**src/rtl/usb_proto_pkg.sv**
```systemverilog
// Shared USB host-protocol constants: framing words, decoder error codes and the
// command decoder state encoding.
package usb_proto_pkg;

    localparam logic [15:0] HDR_WORD   = 16'h55AA;

    // Device-to-host stream sync words live here so both directions share one source.
    localparam logic [15:0] SYNC_WORD0 = 16'h7CD2;
    localparam logic [15:0] SYNC_WORD1 = 16'h15D8;

    localparam logic [1:0]  ERR_LEN    = 2'd1;
    localparam logic [1:0]  ERR_CSUM   = 2'd2;
    localparam logic [1:0]  ERR_TMO    = 2'd3;

    typedef enum logic [2:0] {
        IDLE    = 3'd0,
        CMD     = 3'd1,
        PAYLOAD = 3'd2,
        CSUM    = 3'd3,
        COMMIT  = 3'd4
    } cmdState_e;

    // Register addresses wrap within the 8-bit register file.
    function automatic logic [7:0] wrapAddr(input logic [7:0] base, input logic [7:0] idx);
        return base + idx;
    endfunction

endpackage

```
**src/rtl/cmd_payload_buf.sv**
```systemverilog
// Simple dual-port payload buffer: synchronous write, registered read with enable.
// Storage is not reset; only the read register is.
module cmd_payload_buf #(
    parameter int unsigned DEPTH = 16,
    parameter int unsigned WIDTH = 16,
    parameter int unsigned AW    = 4
) (
    input  logic             clk_i,
    input  logic             rst_i,
    input  logic             wrEn_i,
    input  logic [AW-1:0]    wrAddr_i,
    input  logic [WIDTH-1:0] wrData_i,
    input  logic             rdEn_i,
    input  logic [AW-1:0]    rdAddr_i,
    output logic [WIDTH-1:0] rdData_o
);

    logic [WIDTH-1:0] mem_q [DEPTH];
    logic [WIDTH-1:0] rdData_q;

    always_ff @(posedge clk_i) begin
        if (wrEn_i) begin
            mem_q[wrAddr_i] <= wrData_i;
        end
    end

    // The read register feeds the write-data output directly, so it must clear on reset.
    always_ff @(posedge clk_i or posedge rst_i) begin
        if (rst_i) begin
            rdData_q <= '0;
        end else if (rdEn_i) begin
            rdData_q <= mem_q[rdAddr_i];
        end
    end

    assign rdData_o = rdData_q;

endmodule

```
**src/rtl/usb_cmd_decoder.sv**
```systemverilog
// Frames host command packets from the EP2 word stream, checks the additive checksum
// and only then replays the buffered payload as register writes.
module usb_cmd_decoder #(
    parameter logic [15:0] HDR_WORD = usb_proto_pkg::HDR_WORD,
    parameter int unsigned MAX_LEN  = 16,
    parameter int unsigned TIMEOUT  = 1023
) (
    input  logic        usb_clk,
    input  logic        rst,
    input  logic [15:0] receive_data,
    input  logic        receive_data_en,
    output logic        reg_wr_en,
    output logic [7:0]  reg_addr,
    output logic [15:0] reg_wdata,
    output logic        cmd_ok,
    output logic        cmd_err,
    output logic [1:0]  err_code,
    output logic        overrun,
    output logic        busy
);

    import usb_proto_pkg::*;

    localparam int unsigned AW        = (MAX_LEN > 1) ? $clog2(MAX_LEN) : 1;
    localparam int unsigned GW        = $clog2(TIMEOUT + 1);
    localparam logic [GW-1:0] GAP_LAST = GW'(TIMEOUT - 1);
    localparam logic [7:0]  MAX_LEN_B = 8'(MAX_LEN);

    cmdState_e     state_q;
    logic [7:0]    baseAddr_q;
    logic [7:0]    len_q;
    logic [7:0]    idx_q;
    logic [15:0]   sum_q;
    logic [GW-1:0] gap_q;
    logic          regWrEn_q;
    logic [7:0]    regAddr_q;
    logic          cmdOk_q;
    logic          cmdErr_q;
    logic [1:0]    errCode_q;
    logic          overrun_q;

    logic [15:0]   sumNext_d;
    logic          lastIdx_d;
    logic          gapHit_d;
    logic          bufWrEn_d;
    logic          bufRdEn_d;
    logic [15:0]   bufRdData;

    assign sumNext_d = sum_q + receive_data;
    assign lastIdx_d = (idx_q == (len_q - 8'd1));
    assign gapHit_d  = (gap_q == GAP_LAST);
    assign bufWrEn_d = (state_q == PAYLOAD) && receive_data_en;
    assign bufRdEn_d = (state_q == COMMIT);

    cmd_payload_buf #(
        .DEPTH (MAX_LEN),
        .WIDTH (16),
        .AW    (AW)
    ) u_buf (
        .clk_i    (usb_clk),
        .rst_i    (rst),
        .wrEn_i   (bufWrEn_d),
        .wrAddr_i (idx_q[AW-1:0]),
        .wrData_i (receive_data),
        .rdEn_i   (bufRdEn_d),
        .rdAddr_i (idx_q[AW-1:0]),
        .rdData_o (bufRdData)
    );

    // Decoder FSM; every output is a register so pulses line up with the buffered read data.
    always_ff @(posedge usb_clk or posedge rst) begin
        if (rst) begin
            state_q    <= IDLE;
            baseAddr_q <= '0;
            len_q      <= '0;
            idx_q      <= '0;
            sum_q      <= '0;
            gap_q      <= '0;
            regWrEn_q  <= 1'b0;
            regAddr_q  <= '0;
            cmdOk_q    <= 1'b0;
            cmdErr_q   <= 1'b0;
            errCode_q  <= '0;
            overrun_q  <= 1'b0;
        end else begin
            regWrEn_q <= 1'b0;
            cmdOk_q   <= 1'b0;
            cmdErr_q  <= 1'b0;
            overrun_q <= 1'b0;

            case (state_q)
                IDLE: begin
                    if (receive_data_en && (receive_data == HDR_WORD)) begin
                        state_q <= CMD;
                        gap_q   <= '0;
                    end
                end

                CMD, PAYLOAD, CSUM: begin
                    if (!receive_data_en) begin
                        if (gapHit_d) begin
                            cmdErr_q  <= 1'b1;
                            errCode_q <= ERR_TMO;
                            gap_q     <= '0;
                            state_q   <= IDLE;
                        end else begin
                            gap_q <= gap_q + GW'(1);
                        end
                    end else begin
                        gap_q <= '0;
                        case (state_q)
                            CMD: begin
                                baseAddr_q <= receive_data[15:8];
                                len_q      <= receive_data[7:0];
                                sum_q      <= receive_data;
                                idx_q      <= '0;
                                if (receive_data[7:0] > MAX_LEN_B) begin
                                    cmdErr_q  <= 1'b1;
                                    errCode_q <= ERR_LEN;
                                    state_q   <= IDLE;
                                end else if (receive_data[7:0] == 8'd0) begin
                                    state_q <= CSUM;
                                end else begin
                                    state_q <= PAYLOAD;
                                end
                            end
                            PAYLOAD: begin
                                sum_q <= sumNext_d;
                                idx_q <= idx_q + 8'd1;
                                if (lastIdx_d) begin
                                    state_q <= CSUM;
                                end
                            end
                            CSUM: begin
                                if (receive_data != sum_q) begin
                                    cmdErr_q  <= 1'b1;
                                    errCode_q <= ERR_CSUM;
                                    state_q   <= IDLE;
                                end else if (len_q == 8'd0) begin
                                    cmdOk_q <= 1'b1;
                                    state_q <= IDLE;
                                end else begin
                                    idx_q   <= '0;
                                    state_q <= COMMIT;
                                end
                            end
                            default: begin
                                state_q <= IDLE;
                            end
                        endcase
                    end
                end

                // Each COMMIT cycle reads buf[idx]; the write strobe and address land with the data.
                COMMIT: begin
                    overrun_q <= receive_data_en;
                    regWrEn_q <= 1'b1;
                    regAddr_q <= wrapAddr(baseAddr_q, idx_q);
                    idx_q     <= idx_q + 8'd1;
                    if (lastIdx_d) begin
                        cmdOk_q <= 1'b1;
                        state_q <= IDLE;
                    end
                end

                default: begin
                    state_q <= IDLE;
                end
            endcase
        end
    end

    assign reg_wr_en = regWrEn_q;
    assign reg_addr  = regAddr_q;
    assign reg_wdata = bufRdData;
    assign cmd_ok    = cmdOk_q;
    assign cmd_err   = cmdErr_q;
    assign err_code  = errCode_q;
    assign overrun   = overrun_q;
    assign busy      = (state_q != IDLE);

endmodule
```
**config.mk**
```make
export PLATFORM = asap7
export DESIGN_NAME = usb_cmd_decoder
export DESIGN_NICKNAME = d
export VERILOG_FILES = /design/src/rtl/usb_proto_pkg.sv /design/src/rtl/cmd_payload_buf.sv /design/src/rtl/usb_cmd_decoder.sv
export SDC_FILE = /design/constraint.sdc
export NUM_CORES = 1
export LEC_CHECK = 0
export BUFFER_PORTS_ARGS = -buffer_cell BUFx2_ASAP7_75t_R
export CAP_MARGIN = 20
export CORE_ASPECT_RATIO = 1.4
export CORE_UTILIZATION = 50
export CORNER = BC
export CTS_CLUSTER_SIZE = 14
export DETAILED_ROUTE_END_ITERATION = 8
export GPL_TIMING_DRIVEN = 0
export PLACE_DENSITY = 0.68
export SYNTH_ARGS = -nofsm -noshare
export SYNTH_HDL_FRONTEND = slang
export SYNTH_SLANG_ARGS = --single-unit
export TNS_END_PERCENT = 20
```
**constraint.sdc**
```tcl
# times in ps, capacitances in fF
create_clock -name usb_clk -period 535 [get_ports usb_clk]
set_clock_uncertainty 15 [all_clocks]
set_input_delay 53.5 -clock usb_clk [delete_from_list [all_inputs] [get_ports usb_clk]]
set_output_delay 53.5 -clock usb_clk [all_outputs]
set_load 1 [all_outputs]
```
==> results of run 1 <==
worst paths after layout:
path	slack (ps)	depth (start not counted)	to
worst max-delay path	208	12	sum_q[14]$_DFFE_PP0P_
worst min-delay path	5	4	baseAddr_q[5]$_DFFE_PP0P_
worst max register to register	208	12	sum_q[14]$_DFFE_PP0P_
worst min register to register	28	1	baseAddr_q[7]$_DFFE_PP0P_
max in group asynchronous	429	7	u_buf.rdData_o[11]$_DFFE_PP0P_
min in group asynchronous	11	6	err_code[1]$_DFFE_PP0P_
sequential cells by signal (all words and copies together) (netlist names):
register        flops
err_code            2
sum_q              16
len_q               8
state_q             3
baseAddr_q          8
idx_q               8
cmd_err             1
u_buf.mem_q       256
cmd_ok              1
reg_addr            8
reg_wr_en           1
gap_q              10
u_buf.rdData_o     16
overrun             1
placed cells by master, fill, tap and decap left out, types with 26 or more instances in the layout:
cell,Yosys,layout
DFFHQNx1_ASAP7_75t_R,256,256
OA21x2_ASAP7_75t_R,277,277
INVx1_ASAP7_75t_R,223,222
DFFASRHQNx1_ASAP7_75t_R,83,83
TIEHIx1_ASAP7_75t_R,1,83
NOR2x1_ASAP7_75t_R,76,76
XNOR2x2_ASAP7_75t_R,26,26
AND2x2_ASAP7_75t_R,38,38
OR3x1_ASAP7_75t_R,55,55
OR4x1_ASAP7_75t_R,33,33
NAND2x1_ASAP7_75t_R,339,339
AO21x1_ASAP7_75t_R,137,137
OA211x2_ASAP7_75t_R,142,142
AND3x1_ASAP7_75t_R,59,59
BUFx2_ASAP7_75t_R,156,216
BUFx16f_ASAP7_75t_R,0,27
critical path: cells and delay by family, from the launching register on:
family,cells,cell delay [ps]
AO/OA/AOI/OAI,5,117
adder cells (fa/ha/maj),2,52
buffers and inverters,3,47
flip-flops,1,45
AND/OR/NAND/NOR,2,42
final cells by class:
cell class                 instances  area (sq um)  area share [%]
sequential                       339           106            37.5
inverter                         223          9.77            3.45
clock buffer                      42          9.56            3.38
timing repair buffer              48          3.99            1.41
buffer                           168          12.5            4.41
multi-input combinational       1308           131            46.3
clock inverter                     2         0.700           0.247
tap                              198          5.77            2.04
tie                               83          3.63            1.28
report_power, final:
part	leakage, nW	switching (mW)	internal [mW]	total, mW
sequential	42.4	0.0981	1.02	1.12
clock	9.56	0.377	0.496	0.873
combinational	142	0.392	0.445	0.837
per-stage QoR:
step           setup WS [ps]  instance area (sq um)
4_1_cts                  209                    283
2_1_floorplan            212                    263
5_1_grt                  202                    283
3_3_place_gp             176                    272
6_report                 208                    283
3_5_place_dp             174                    272
what timing repair did:
item                                   4_1_cts  5_1_grt
hold buffers                                 5        0
endpoints found under the hold margin       25        0
resized for setup                            0        0
logic make-up (layout without fill, tap and decap cells):
kind of cell               after synthesis  in the layout  synth area share [%]
adders and majority gates               11             11                 0.669
xor gates and xnor gates                45             45                  2.79
other                                    1             83                0.0169
AOI/OAI and AO/OA                      622            622                  25.4
buffers and inverters                  391            483                  8.57
and+or+nand+nor                        630            630                  21.6
DFF                                    339            339                  40.9
routing by layer:
metal | routed length, um | share of wire (%)
M2 | 2340 | 36
M3 | 3480 | 53
M4 | 541 | 8.2
M5 | 214 | 3.3
M6 | 0 | 0
M7 | 0 | 0
==> results.json, run 1 <==
{
  "status": "finished clean",
  "gp_congestion": 0.624,
  "power_mw": 2.83,
  "post_synth_inst_count": 2039,
  "synth.ff_latch_count": 339,
  "detailedRoute.firstPassIterationCount": 4,
  "maxCapViolCount": 0,
  "launch_instance_of_the_worst_min_delay_path": "receive_data[13]",
  "layout_min_cycle_time_ps": 327,
  "route.final.wire_length_um": 6580,
  "timing.final.hold_violations": 0,
  "worstSetupStartpointType": "flop",
  "post_route_cells_drive_above_1_share_pct": 36.0,
  "critical_path_required_ps": 586,
  "clkTransAtPathRegs_ps": 12,
  "max_stage_delay_ps": 45,
  "worst_hold_slack_ps": 4.53,
  "ctsHtreeMaxLevel": 1,
  "core_sq_um": 512,
  "global_route.overflow_total": 0,
  "startpoint": "sum_q[0]$_DFFE_PP0P_",
  "kind_of_path_behind_the_tightest_hold_check": "primary input to flop",
  "detail_route.iter0.violations": 464,
  "synth_top_cells_by_area": "DFFHQNx1_ASAP7_75t_R (29%), DFFASRHQNx1_ASAP7_75t_R (12%), NAND2x1_ASAP7_75t_R (11%)",
  "tightestPinTransition_ps": 90.6,
  "synthesis.yosys.warnings": 1,
  "reg2reg_launch_point": "sum_q[0]$_DFFE_PP0P_",
  "setup.worst_path.end_class": "flop",
  "rsz0062_at_grt": "false",
  "post-route-drc-count": 0,
  "grt.total_usage_pct": 12.6,
  "final_min_period_over_clock_period_pct": 61.2,
  "synth_seq_area_share_pct": 40.9,
  "clock_root_buffer_master": "BUFx8_ASAP7_75t_R",
  "numCtsBuffers": 28,
  "maximum_number_of_pins_on_one_net_before_global_route_repair": 40,
  "cp_data_arrival_time_ps": 378,
  "grt_pass1_vias": 16500,
  "cts.sink_count": 339,
  "synth.most_common_cell": "NAND2x1_ASAP7_75t_R",
  "slew_viol_final": 0,
  "fillCellCount": 2705,
  "total_power_per_unit_cell_area_nw_per_um2": 10000,
  "critPathMaxFanout": 6,
  "cp_cell_sequence": "INVx1, AND2x2, FAx1, INVx1, MAJx2, AO221x1, AO32x1, BUFx3, AO211x2, OA211x2, OR3x1, OA211x2",
  "port_buffers": 41,
  "clk_path_buf_depth": 3,
  "power_leakage_nw": 194,
  "worstSetupPathType": "flop to flop",
  "worst_slew_margin_rel_pct": 71.7,
  "antenna_viol_nets_final": 0,
  "cts_setup_buffers": 0,
  "dieWidth_um": 21.2,
  "synth_top_flop_cell": "DFFHQNx1_ASAP7_75t_R",
  "synthDistinctLibCells": 40,
  "timing.fmax_mhz": 3050,
  "report.final.setup_viol": 0,
  "route.vias.total": 18700,
  "final_util_pct": 55.2,
  "avgRoutedWirePerCell_um": 2.73,
  "initial_utilization_pct": 50.6,
  "netlist.top_cell.by_area": "DFFHQNx1_ASAP7_75t_R",
  "std_cell_rows": 99,
  "globalRoute.busiestLayer": "M3",
  "synth_largest_type_area_fraction_pct": 28.8,
  "floorplan.die_area_sq_um": 615,
  "global_route.usage.m3_pct": 28.4,
  "m2_usage_pct": 27.7,
  "finalSetupTns_ps": 0,
  "area.growth.synth_to_final_pct": 9.11,
  "clk-insertion-delay-late_ps": 77,
  "detail_route.vias_per_cell": 7.77,
  "detailedPlacementHpwl_um": 4890,
  "placed_cells": 2362,
  "finish.net_count": 2222,
  "io_pins": 50,
  "syn_avg_cell_area_sq_um": 0.127,
  "synth_area_sq_um": 259,
  "crit_path_top_delay_cell": "DFFASRHQNx1_ASAP7_75t_R",
  "grt_pass1_wl_um": 9630,
  "vertical_die_dimension_um": 28.9,
  "grt_util_m4_pct": 1.57,
  "asyncSetResetFlopFracSynth_pct": 24.5,
  "antenna_cells_inserted": 0,
  "cts_tree": "built",
  "peakVddDrop_mv": 3.75,
  "post_layout_nonfiller_instances": 2411,
  "synth_commonest_cells": "NAND2x1_ASAP7_75t_R (339), OA21x2_ASAP7_75t_R (277), DFFHQNx1_ASAP7_75t_R (256)"
}
Power figures use the tool's default switching activity.
==> run 2: changes to the inputs <==
==> constraint.sdc (replaced) <==
# times in ps, capacitances in fF
create_clock -name usb_clk -period 310 [get_ports usb_clk]
set_clock_uncertainty 15 [all_clocks]
set_input_delay 31 -clock usb_clk [delete_from_list [all_inputs] [get_ports usb_clk]]
set_output_delay 31 -clock usb_clk [all_outputs]
set_load 1 [all_outputs]
==> run 2 against run 1 <==
Wire length rose by 0.93%. Via count rose by 1.5%. Final cell count grew 1.5%. Die area unchanged. Sequential share of layout area shrank 0.39 points. Setup slack worse by 210 ps. Combinational power up 77%. Fmax is 5.7% higher. Critical path depth is 3 lower. First-iteration DRC count grew 6.0%. Hold slack gained 0.40 ps. Sequential cell count is the same.
==> results.json, run 2 (same netlist as run 1, synthesis figures left out) <==
{
  "post-route-drc-count": 0,
  "max_flop_register": "u_buf.mem_q",
  "status": "finished clean",
  "cp_data_arrival_time_ps": 359,
  "startpoint": "idx_q[1]$_DFFE_PP0P_",
  "most-common-layout-cells": "NAND2x1_ASAP7_75t_R (339), OA21x2_ASAP7_75t_R (277), DFFHQNx1_ASAP7_75t_R (256)",
  "total_power_per_unit_cell_area_nw_per_um2": 17200,
  "fillCellCount": 2700,
  "core_sq_um": 512,
  "tightestPinTransition_ps": 86.7,
  "clk_path_buf_depth": 3,
  "final_min_period_over_clock_period_pct": 100,
  "io_pins": 50,
  "antenna_viol_nets_final": 0,
  "global_route.overflow_total": 0,
  "maximum_number_of_pins_on_one_net_before_global_route_repair": 40,
  "post_route_cells_drive_above_1_share_pct": 37.1,
  "fin_ws_ps": 0.0993,
  "logic_depth_of_the_worst_register_to_register_path": 9,
  "std_cell_rows": 99,
  "finish.net_count": 2259,
  "port_buffers": 41,
  "detailedPlacementHpwl_um": 4890,
  "clkTransAtPathRegs_ps": 13,
  "cts.sink_count": 339,
  "power_mw": 4.92,
  "critical_path_required_ps": 359,
  "clk-insertion-delay-late_ps": 77,
  "initial_utilization_pct": 50.6,
  "maxCapViolCount": 0,
  "r2r_end": "u_buf.mem_q[13][4]$_DFFE_PP_",
  "setup.worst_path.end_class": "flop",
  "worst_slew_margin_rel_pct": 72.9,
  "report.final.setup_viol": 0,
  "power_leakage_nw": 197,
  "setup.reg_to_reg.worst_slack_ps": 0.1,
  "timing.final.hold_violations": 0,
  "kind_of_path_behind_the_tightest_hold_check": "primary input to flop",
  "vertical_die_dimension_um": 28.9,
  "whs_path_depth": 4,
  "rsz0062_at_grt": "true",
  "critPathMaxFanout": 10,
  "ctsHtreeMaxLevel": 1,
  "detailedRoute.firstPassIterationCount": 5,
  "avgRoutedWirePerCell_um": 2.71,
  "dieWidth_um": 21.2,
  "detail_route.iter0.violations": 492,
  "worst_hold_path.endpoint": "u_buf.mem_q[1][9]$_DFFE_PP_",
  "floorplan.die_area_sq_um": 615,
  "launch_instance_of_the_worst_min_delay_path": "receive_data[9]",
  "antenna_cells_inserted": 0,
  "layout_commonest_cell": "NAND2x1_ASAP7_75t_R",
  "numCtsBuffers": 28,
  "worstSetupStartpointType": "flop",
  "reg2reg_launch_point": "idx_q[1]$_DFFE_PP0P_",
  "worst_hold_slack_ps": 4.93,
  "detail_route.vias_per_cell": 7.76,
  "grt_pass1_vias": 16700,
  "grt_pass1_wl_um": 9730,
  "layout_min_cycle_time_ps": 310,
  "largest_register_ff_count": 256,
  "cts_tree": "built",
  "route.vias.total": 19000,
  "grt.total_usage_pct": 12.7,
  "peakVddDrop_mv": 6.42,
  "placement_setup_slack_ps": -28.7,
  "worstSetupPathType": "flop to flop",
  "gp_congestion": 0.624,
  "timing.fmax_mhz": 3230,
  "clock_root_buffer_master": "BUFx8_ASAP7_75t_R",
  "slew_viol_final": 0,
  "route.final.wire_length_um": 6640,
  "final_util_pct": 55.8,
  "area.growth.synth_to_final_pct": 10.3
}
run 2: metrics by stage:
stage	area [sq um]	setup TNS (ps)	std cells
3_3_place_gp	272	-68.6	2360
3_5_place_dp	272	-75.7	2362
5_1_grt	286	-4.18	2448
4_1_cts	286	-0.571	2447
2_1_floorplan	263	0	2121
6_report	286	0	2448
run 2: worst max path at each step:
stage	to	slack, ps	cells after the start
after floorplan	sum_q[14]$_DFFE_PP0P_	8	12
after global placement	sum_q[14]$_DFFE_PP0P_	-27	13
after detailed placement	sum_q[14]$_DFFE_PP0P_	-29	13
after CTS	sum_q[14]$_DFFE_PP0P_	-0.6	12
after global routing	sum_q[14]$_DFFE_PP0P_	-4	11
final	u_buf.mem_q[13][4]$_DFFE_PP_	0.1	9
run 2: metal layers:
layer,wire [um],track usage (%),up-vias
M3,3520,28.7,1136
M4,556,1.49,111
M2,2350,28.0,10700
M5,217,3.03,4
M6,0,0,4
M1,-,-,7093
M7,0,0,-
run 2: layout make-up:
cell class / instances / area (sq um) / area share [%]
Tie cell: 83 / 3.63 / 1.27
Sequential cell: 339 / 106 / 37.1
Inverter: 223 / 9.78 / 3.42
Clock buffer: 42 / 9.56 / 3.34
Tap cell: 198 / 5.77 / 2.02
Multi-Input combinational cell: 1308 / 131 / 45.8
Timing Repair Buffer: 86 / 6.90 / 2.41
Clock inverter: 2 / 0.700 / 0.245
Buffer: 167 / 12.5 / 4.36
run 2: critical path: stages, from the launching register on:
cell and delay, ps:
DFFASRHQNx1_ASAP7_75t_R 49, BUFx2_ASAP7_75t_R 27, BUFx3_ASAP7_75t_R 24, BUFx3_ASAP7_75t_R 24, BUFx3_ASAP7_75t_R 28, NAND2x1_ASAP7_75t_R 17, OR4x1_ASAP7_75t_R 42, BUFx3_ASAP7_75t_R 30
NAND2x1_ASAP7_75t_R 11, OA21x2_ASAP7_75t_R 16
run 2: timing repair:
item	4_1_cts	5_1_grt
pin swaps	1	3
cloned	0	0
hold buffers	38	0
setup endpoints to repair	3	24
setup buffers	3	2
gates resized for setup	2	7
hold endpoints to repair	199	0
run 2: power by group:
| group | switching [mW] | internal (mW) |
|---|---|---|
| logic | 0.685 | 0.791 |
| registers | 0.168 | 1.76 |
| clock network | 0.651 | 0.856 |
==> run 3: changes to the inputs <==
--- a/config.mk
+++ b/config.mk
@@ -5,15 +5,15 @@
 export SDC_FILE = /design/constraint.sdc
 export NUM_CORES = 1
 export LEC_CHECK = 0
+export ABC_AREA = 1
 export BUFFER_PORTS_ARGS = -buffer_cell BUFx2_ASAP7_75t_R
 export CAP_MARGIN = 20
 export CORE_ASPECT_RATIO = 1.4
-export CORE_UTILIZATION = 50
+export CORE_UTILIZATION = 30
 export CORNER = BC
 export CTS_CLUSTER_SIZE = 14
 export DETAILED_ROUTE_END_ITERATION = 8
 export GPL_TIMING_DRIVEN = 0
-export PLACE_DENSITY = 0.68
 export SYNTH_ARGS = -nofsm -noshare
 export SYNTH_HDL_FRONTEND = slang
 export SYNTH_SLANG_ARGS = --single-unit
==> constraint.sdc (replaced) <==
# times in ps, capacitances in fF
create_clock -name usb_clk -period 267 [get_ports usb_clk]
set_clock_uncertainty 15 [all_clocks]
set_input_delay 26.7 -clock usb_clk [delete_from_list [all_inputs] [get_ports usb_clk]]
set_output_delay 26.7 -clock usb_clk [all_outputs]
set_load 1 [all_outputs]
==> run 3 against run 2 <==
Die area rose by 61%. Hold slack got worse by 1.2 ps. First-iteration DRC count fell by 28%. Sequential cell count did not move. Critical path depth fell by 1. Combinational power rose by 47%. Core utilization fell by 22 points. Setup slack improved by 6.3 ps. Sequential share of layout area fell by 0.55 points.
==> results.json, run 3 <==
{
  "netlist.top_cell.by_area": "DFFHQNx1_ASAP7_75t_R",
  "detailedRoute.firstPassIterationCount": 4,
  "post_synth_inst_count": 2073,
  "clock_root_buffer_master": "BUFx8_ASAP7_75t_R",
  "finish.net_count": 2332,
  "rsz0062_at_grt": "false",
  "kind_of_path_behind_the_tightest_hold_check": "primary input to flop",
  "synth_largest_type_area_fraction_pct": 28.8,
  "timing.fmax_mhz": 3840,
  "synth.most_common_cell": "INVx1_ASAP7_75t_R",
  "synth_seq_area_share_pct": 40.9,
  "final_util_pct": 33.9,
  "post-route-drc-count": 0,
  "detail_route.iter0.violations": 353,
  "ctsHtreeMaxLevel": 1,
  "share_seq_of_total_power_pct": 38.2,
  "antenna_cells_inserted": 0,
  "gp_congestion": 0.595,
  "report.final.setup_viol": 0,
  "synth_commonest_cells": "INVx1_ASAP7_75t_R (376), NOR2x1_ASAP7_75t_R (328), AO21x1_ASAP7_75t_R (319)",
  "initial_utilization_pct": 30.3,
  "finalSetupTns_ps": 0,
  "worstSetupStartpointType": "flop",
  "fin_ws_ps": 6.38,
  "reg2reg_launch_point": "state_q[2]$_DFFE_PP0P_",
  "port_buffers": 47,
  "critical_path_required_ps": 316,
  "r2r_end": "u_buf.mem_q[15][0]$_DFFE_PP_",
  "avgRoutedWirePerCell_um": 2.70,
  "power.share.clock_pct": 27.6,
  "route.vias.total": 18600,
  "total_power_per_unit_cell_area_nw_per_um2": 22000,
  "clk_path_buf_depth": 3,
  "power_report.internal_total_mw": 4.15,
  "worstSetupPathType": "flop to flop",
  "cp_data_arrival_time_ps": 310,
  "synth_top_cells_by_area": "DFFHQNx1_ASAP7_75t_R (29%), DFFASRHQNx1_ASAP7_75t_R (12%), NOR2x1_ASAP7_75t_R (11%)",
  "synth_top_flop_cell": "DFFHQNx1_ASAP7_75t_R",
  "synth.ff_latch_count": 339,
  "peakVddDrop_mv": 10.3,
  "status": "finished clean",
  "setup.worst_path.end_class": "flop",
  "grt_pass1_wl_um": 10100,
  "sw_frac_of_total_pct": 34.9,
  "grt_pass1_vias": 17100,
  "m2_usage_pct": 16.7,
  "vertical_die_dimension_um": 36.8,
  "dieWidth_um": 26.8,
  "critPathMaxFanout": 10,
  "globalRoute.busiestLayer": "M3",
  "largest_register_ff_count": 256,
  "synth_area_sq_um": 259,
  "layout_min_cycle_time_ps": 261,
  "synthDistinctLibCells": 46,
  "worst_slew_margin_rel_pct": 72.5,
  "detail_route.vias_per_cell": 7.20,
  "detailedPlacementHpwl_um": 5140,
  "critical-path-top-cell-by-count": "BUFx3_ASAP7_75t_R",
  "setup.reg_to_reg.worst_slack_ps": 6,
  "grt.total_usage_pct": 8.31,
  "floorplan.die_area_sq_um": 987,
  "io_pins": 50,
  "global_route.overflow_total": 0,
  "maximum_number_of_pins_on_one_net_before_global_route_repair": 40,
  "total_number_of_cells_along_the_worst_setup_path": 8,
  "crit_path_top_delay_cell": "DFFASRHQNx1_ASAP7_75t_R",
  "layout_commonest_cell": "INVx1_ASAP7_75t_R",
  "grt_util_m4_pct": 0.689,
  "clk-insertion-delay-late_ps": 76,
  "synthesis.yosys.warnings": 1,
  "crit_path_end": "u_buf.mem_q[15][0]$_DFFE_PP_",
  "startpoint": "state_q[2]$_DFFE_PP0P_",
  "power_leakage_nw": 176,
  "antenna_viol_nets_final": 0,
  "cts.sink_count": 339,
  "clkTransAtPathRegs_ps": 11,
  "final_min_period_over_clock_period_pct": 97.6,
  "cell_class_contributing_the_biggest_share_of_worst_path_delay": "buffers and inverters",
  "numCtsBuffers": 28,
  "placement_setup_slack_ps": -9.73,
  "syn_avg_cell_area_sq_um": 0.125,
  "timing.final.hold_violations": 0,
  "cts_tree": "built",
  "post_route_cells_drive_above_1_share_pct": 20.9,
  "cp_cell_sequence": "INVx1, NOR2x1, AND3x1, BUFx3, AND3x2, BUFx3, AO21x1, BUFx2",
  "fillCellCount": 3983,
  "core_sq_um": 857,
  "most-common-layout-cells": "INVx1_ASAP7_75t_R (374), NOR2x1_ASAP7_75t_R (326), AO21x1_ASAP7_75t_R (319)",
  "area.growth.synth_to_final_pct": 12.0,
  "tightestPinTransition_ps": 88.1,
  "cp.buffers_inverters": 4,
  "std_cell_rows": 128,
  "maxCapViolCount": 0,
  "max_flop_register": "u_buf.mem_q",
  "asyncSetResetFlopFracSynth_pct": 24.5,
  "route.final.wire_length_um": 6960,
  "logic_depth_of_the_worst_register_to_register_path": 8,
  "slew_viol_final": 0,
  "net_switching_power_figure_mw": 2.22,
  "global_route.usage.m3_pct": 20.3,
  "max_stage_delay_ps": 54,
  "power_frac_comb_pct": 34.3
}
[run 3: worst min-delay path by stage]
stage                            start                      endpoint  slack, ps  cells past startpoint
2_1_floorplan         receive_data[15]     baseAddr_q[7]$_DFFE_PP0P_         15                      1
3_3_place_gp      gap_q[7]$_DFFE_PP0P_          gap_q[7]$_DFFE_PP0P_         22                      1
3_5_place_dp   err_code[0]$_DFFE_PP0P_       err_code[0]$_DFFE_PP0P_         23                      1
4_1_cts                receive_data[7]  u_buf.mem_q[15][7]$_DFFE_PP_        0.3                      5
5_1_grt                receive_data[7]  u_buf.mem_q[15][7]$_DFFE_PP_        0.1                      5
6_report               receive_data[7]  u_buf.mem_q[15][7]$_DFFE_PP_          4                      5
[run 3: cell families (layout without fill, tap and decap cells)]
kind of cell	Yosys count	after routing	synth area share, %
other	1	83	0.0169
flip-flops	339	339	40.9
AND/OR/NAND/NOR	532	532	19.4
XOR/XNOR	40	40	2.49
adder cells (fa/ha/maj)	8	8	0.517
AO/OA/AOI/OAI	631	631	26.0
buffers and inverters	522	688	10.7
[run 3: through the flow]
stage               std cells  power [mW]  area, sq um  hold WS [ps]
floorplan                2155        4.25          263          14.6
global placement         2458        4.61          274          22.4
detailed placement       2460        4.62          274          23.2
CTS                      2575        6.39          290         0.323
global route             2577        6.55          290         0.145
finish                   2577        6.38          290          3.76
[run 3: timing repair]
action	CTS	global route
pin swaps	0	1
endpoints found under the setup margin	8	88
gates cloned	0	0
endpoints found under the hold margin	148	0
hold buffers	73	0
resized for setup	3	5
setup buffers	0	2
[run 3: routing by layer]
layer  vias to the layer above  wire length [um]
M1                        7007                 -
M2                       10600              2380
M3                         838              3970
M4                          98               412
M5                           0               195
M6                           0                 0
M7                           -                 0
[run 3: power groups by stage]
stage / logic, mW / registers (mW) / clock network (mW)
after floorplan: 1.79 / 2.46 / 0
after global placement: 2.12 / 2.49 / 0
after detailed placement: 2.14 / 2.49 / 0
after CTS: 2.18 / 2.44 / 1.77
after global routing: 2.28 / 2.45 / 1.82
final: 2.18 / 2.43 / 1.76
[run 3: final cells by class]
type / instances / area (sq um) / share of cell area (%)
Inverter: 394 / 17.6 / 6.07
Clock buffer: 41 / 9.74 / 3.36
Timing Repair Buffer: 124 / 9.56 / 3.29
Buffer: 128 / 10.2 / 3.53
Multi-Input combinational cell: 1211 / 126 / 43.3
Tap cell: 256 / 7.46 / 2.57
Tie cell: 83 / 3.63 / 1.25
Clock inverter: 1 / 0.321 / 0.110
Sequential cell: 339 / 106 / 36.6
[run 3: worst reg2reg max path: cells and delay by family, from the launching register on]
| kind | cells | stage delay, ps |
|---|---|---|
| AOI/OAI and AO/OA | 1 | 17 |
| buffers and inverters | 4 | 85 |
| DFF | 1 | 54 |
| and+or+nand+nor | 3 | 79 |
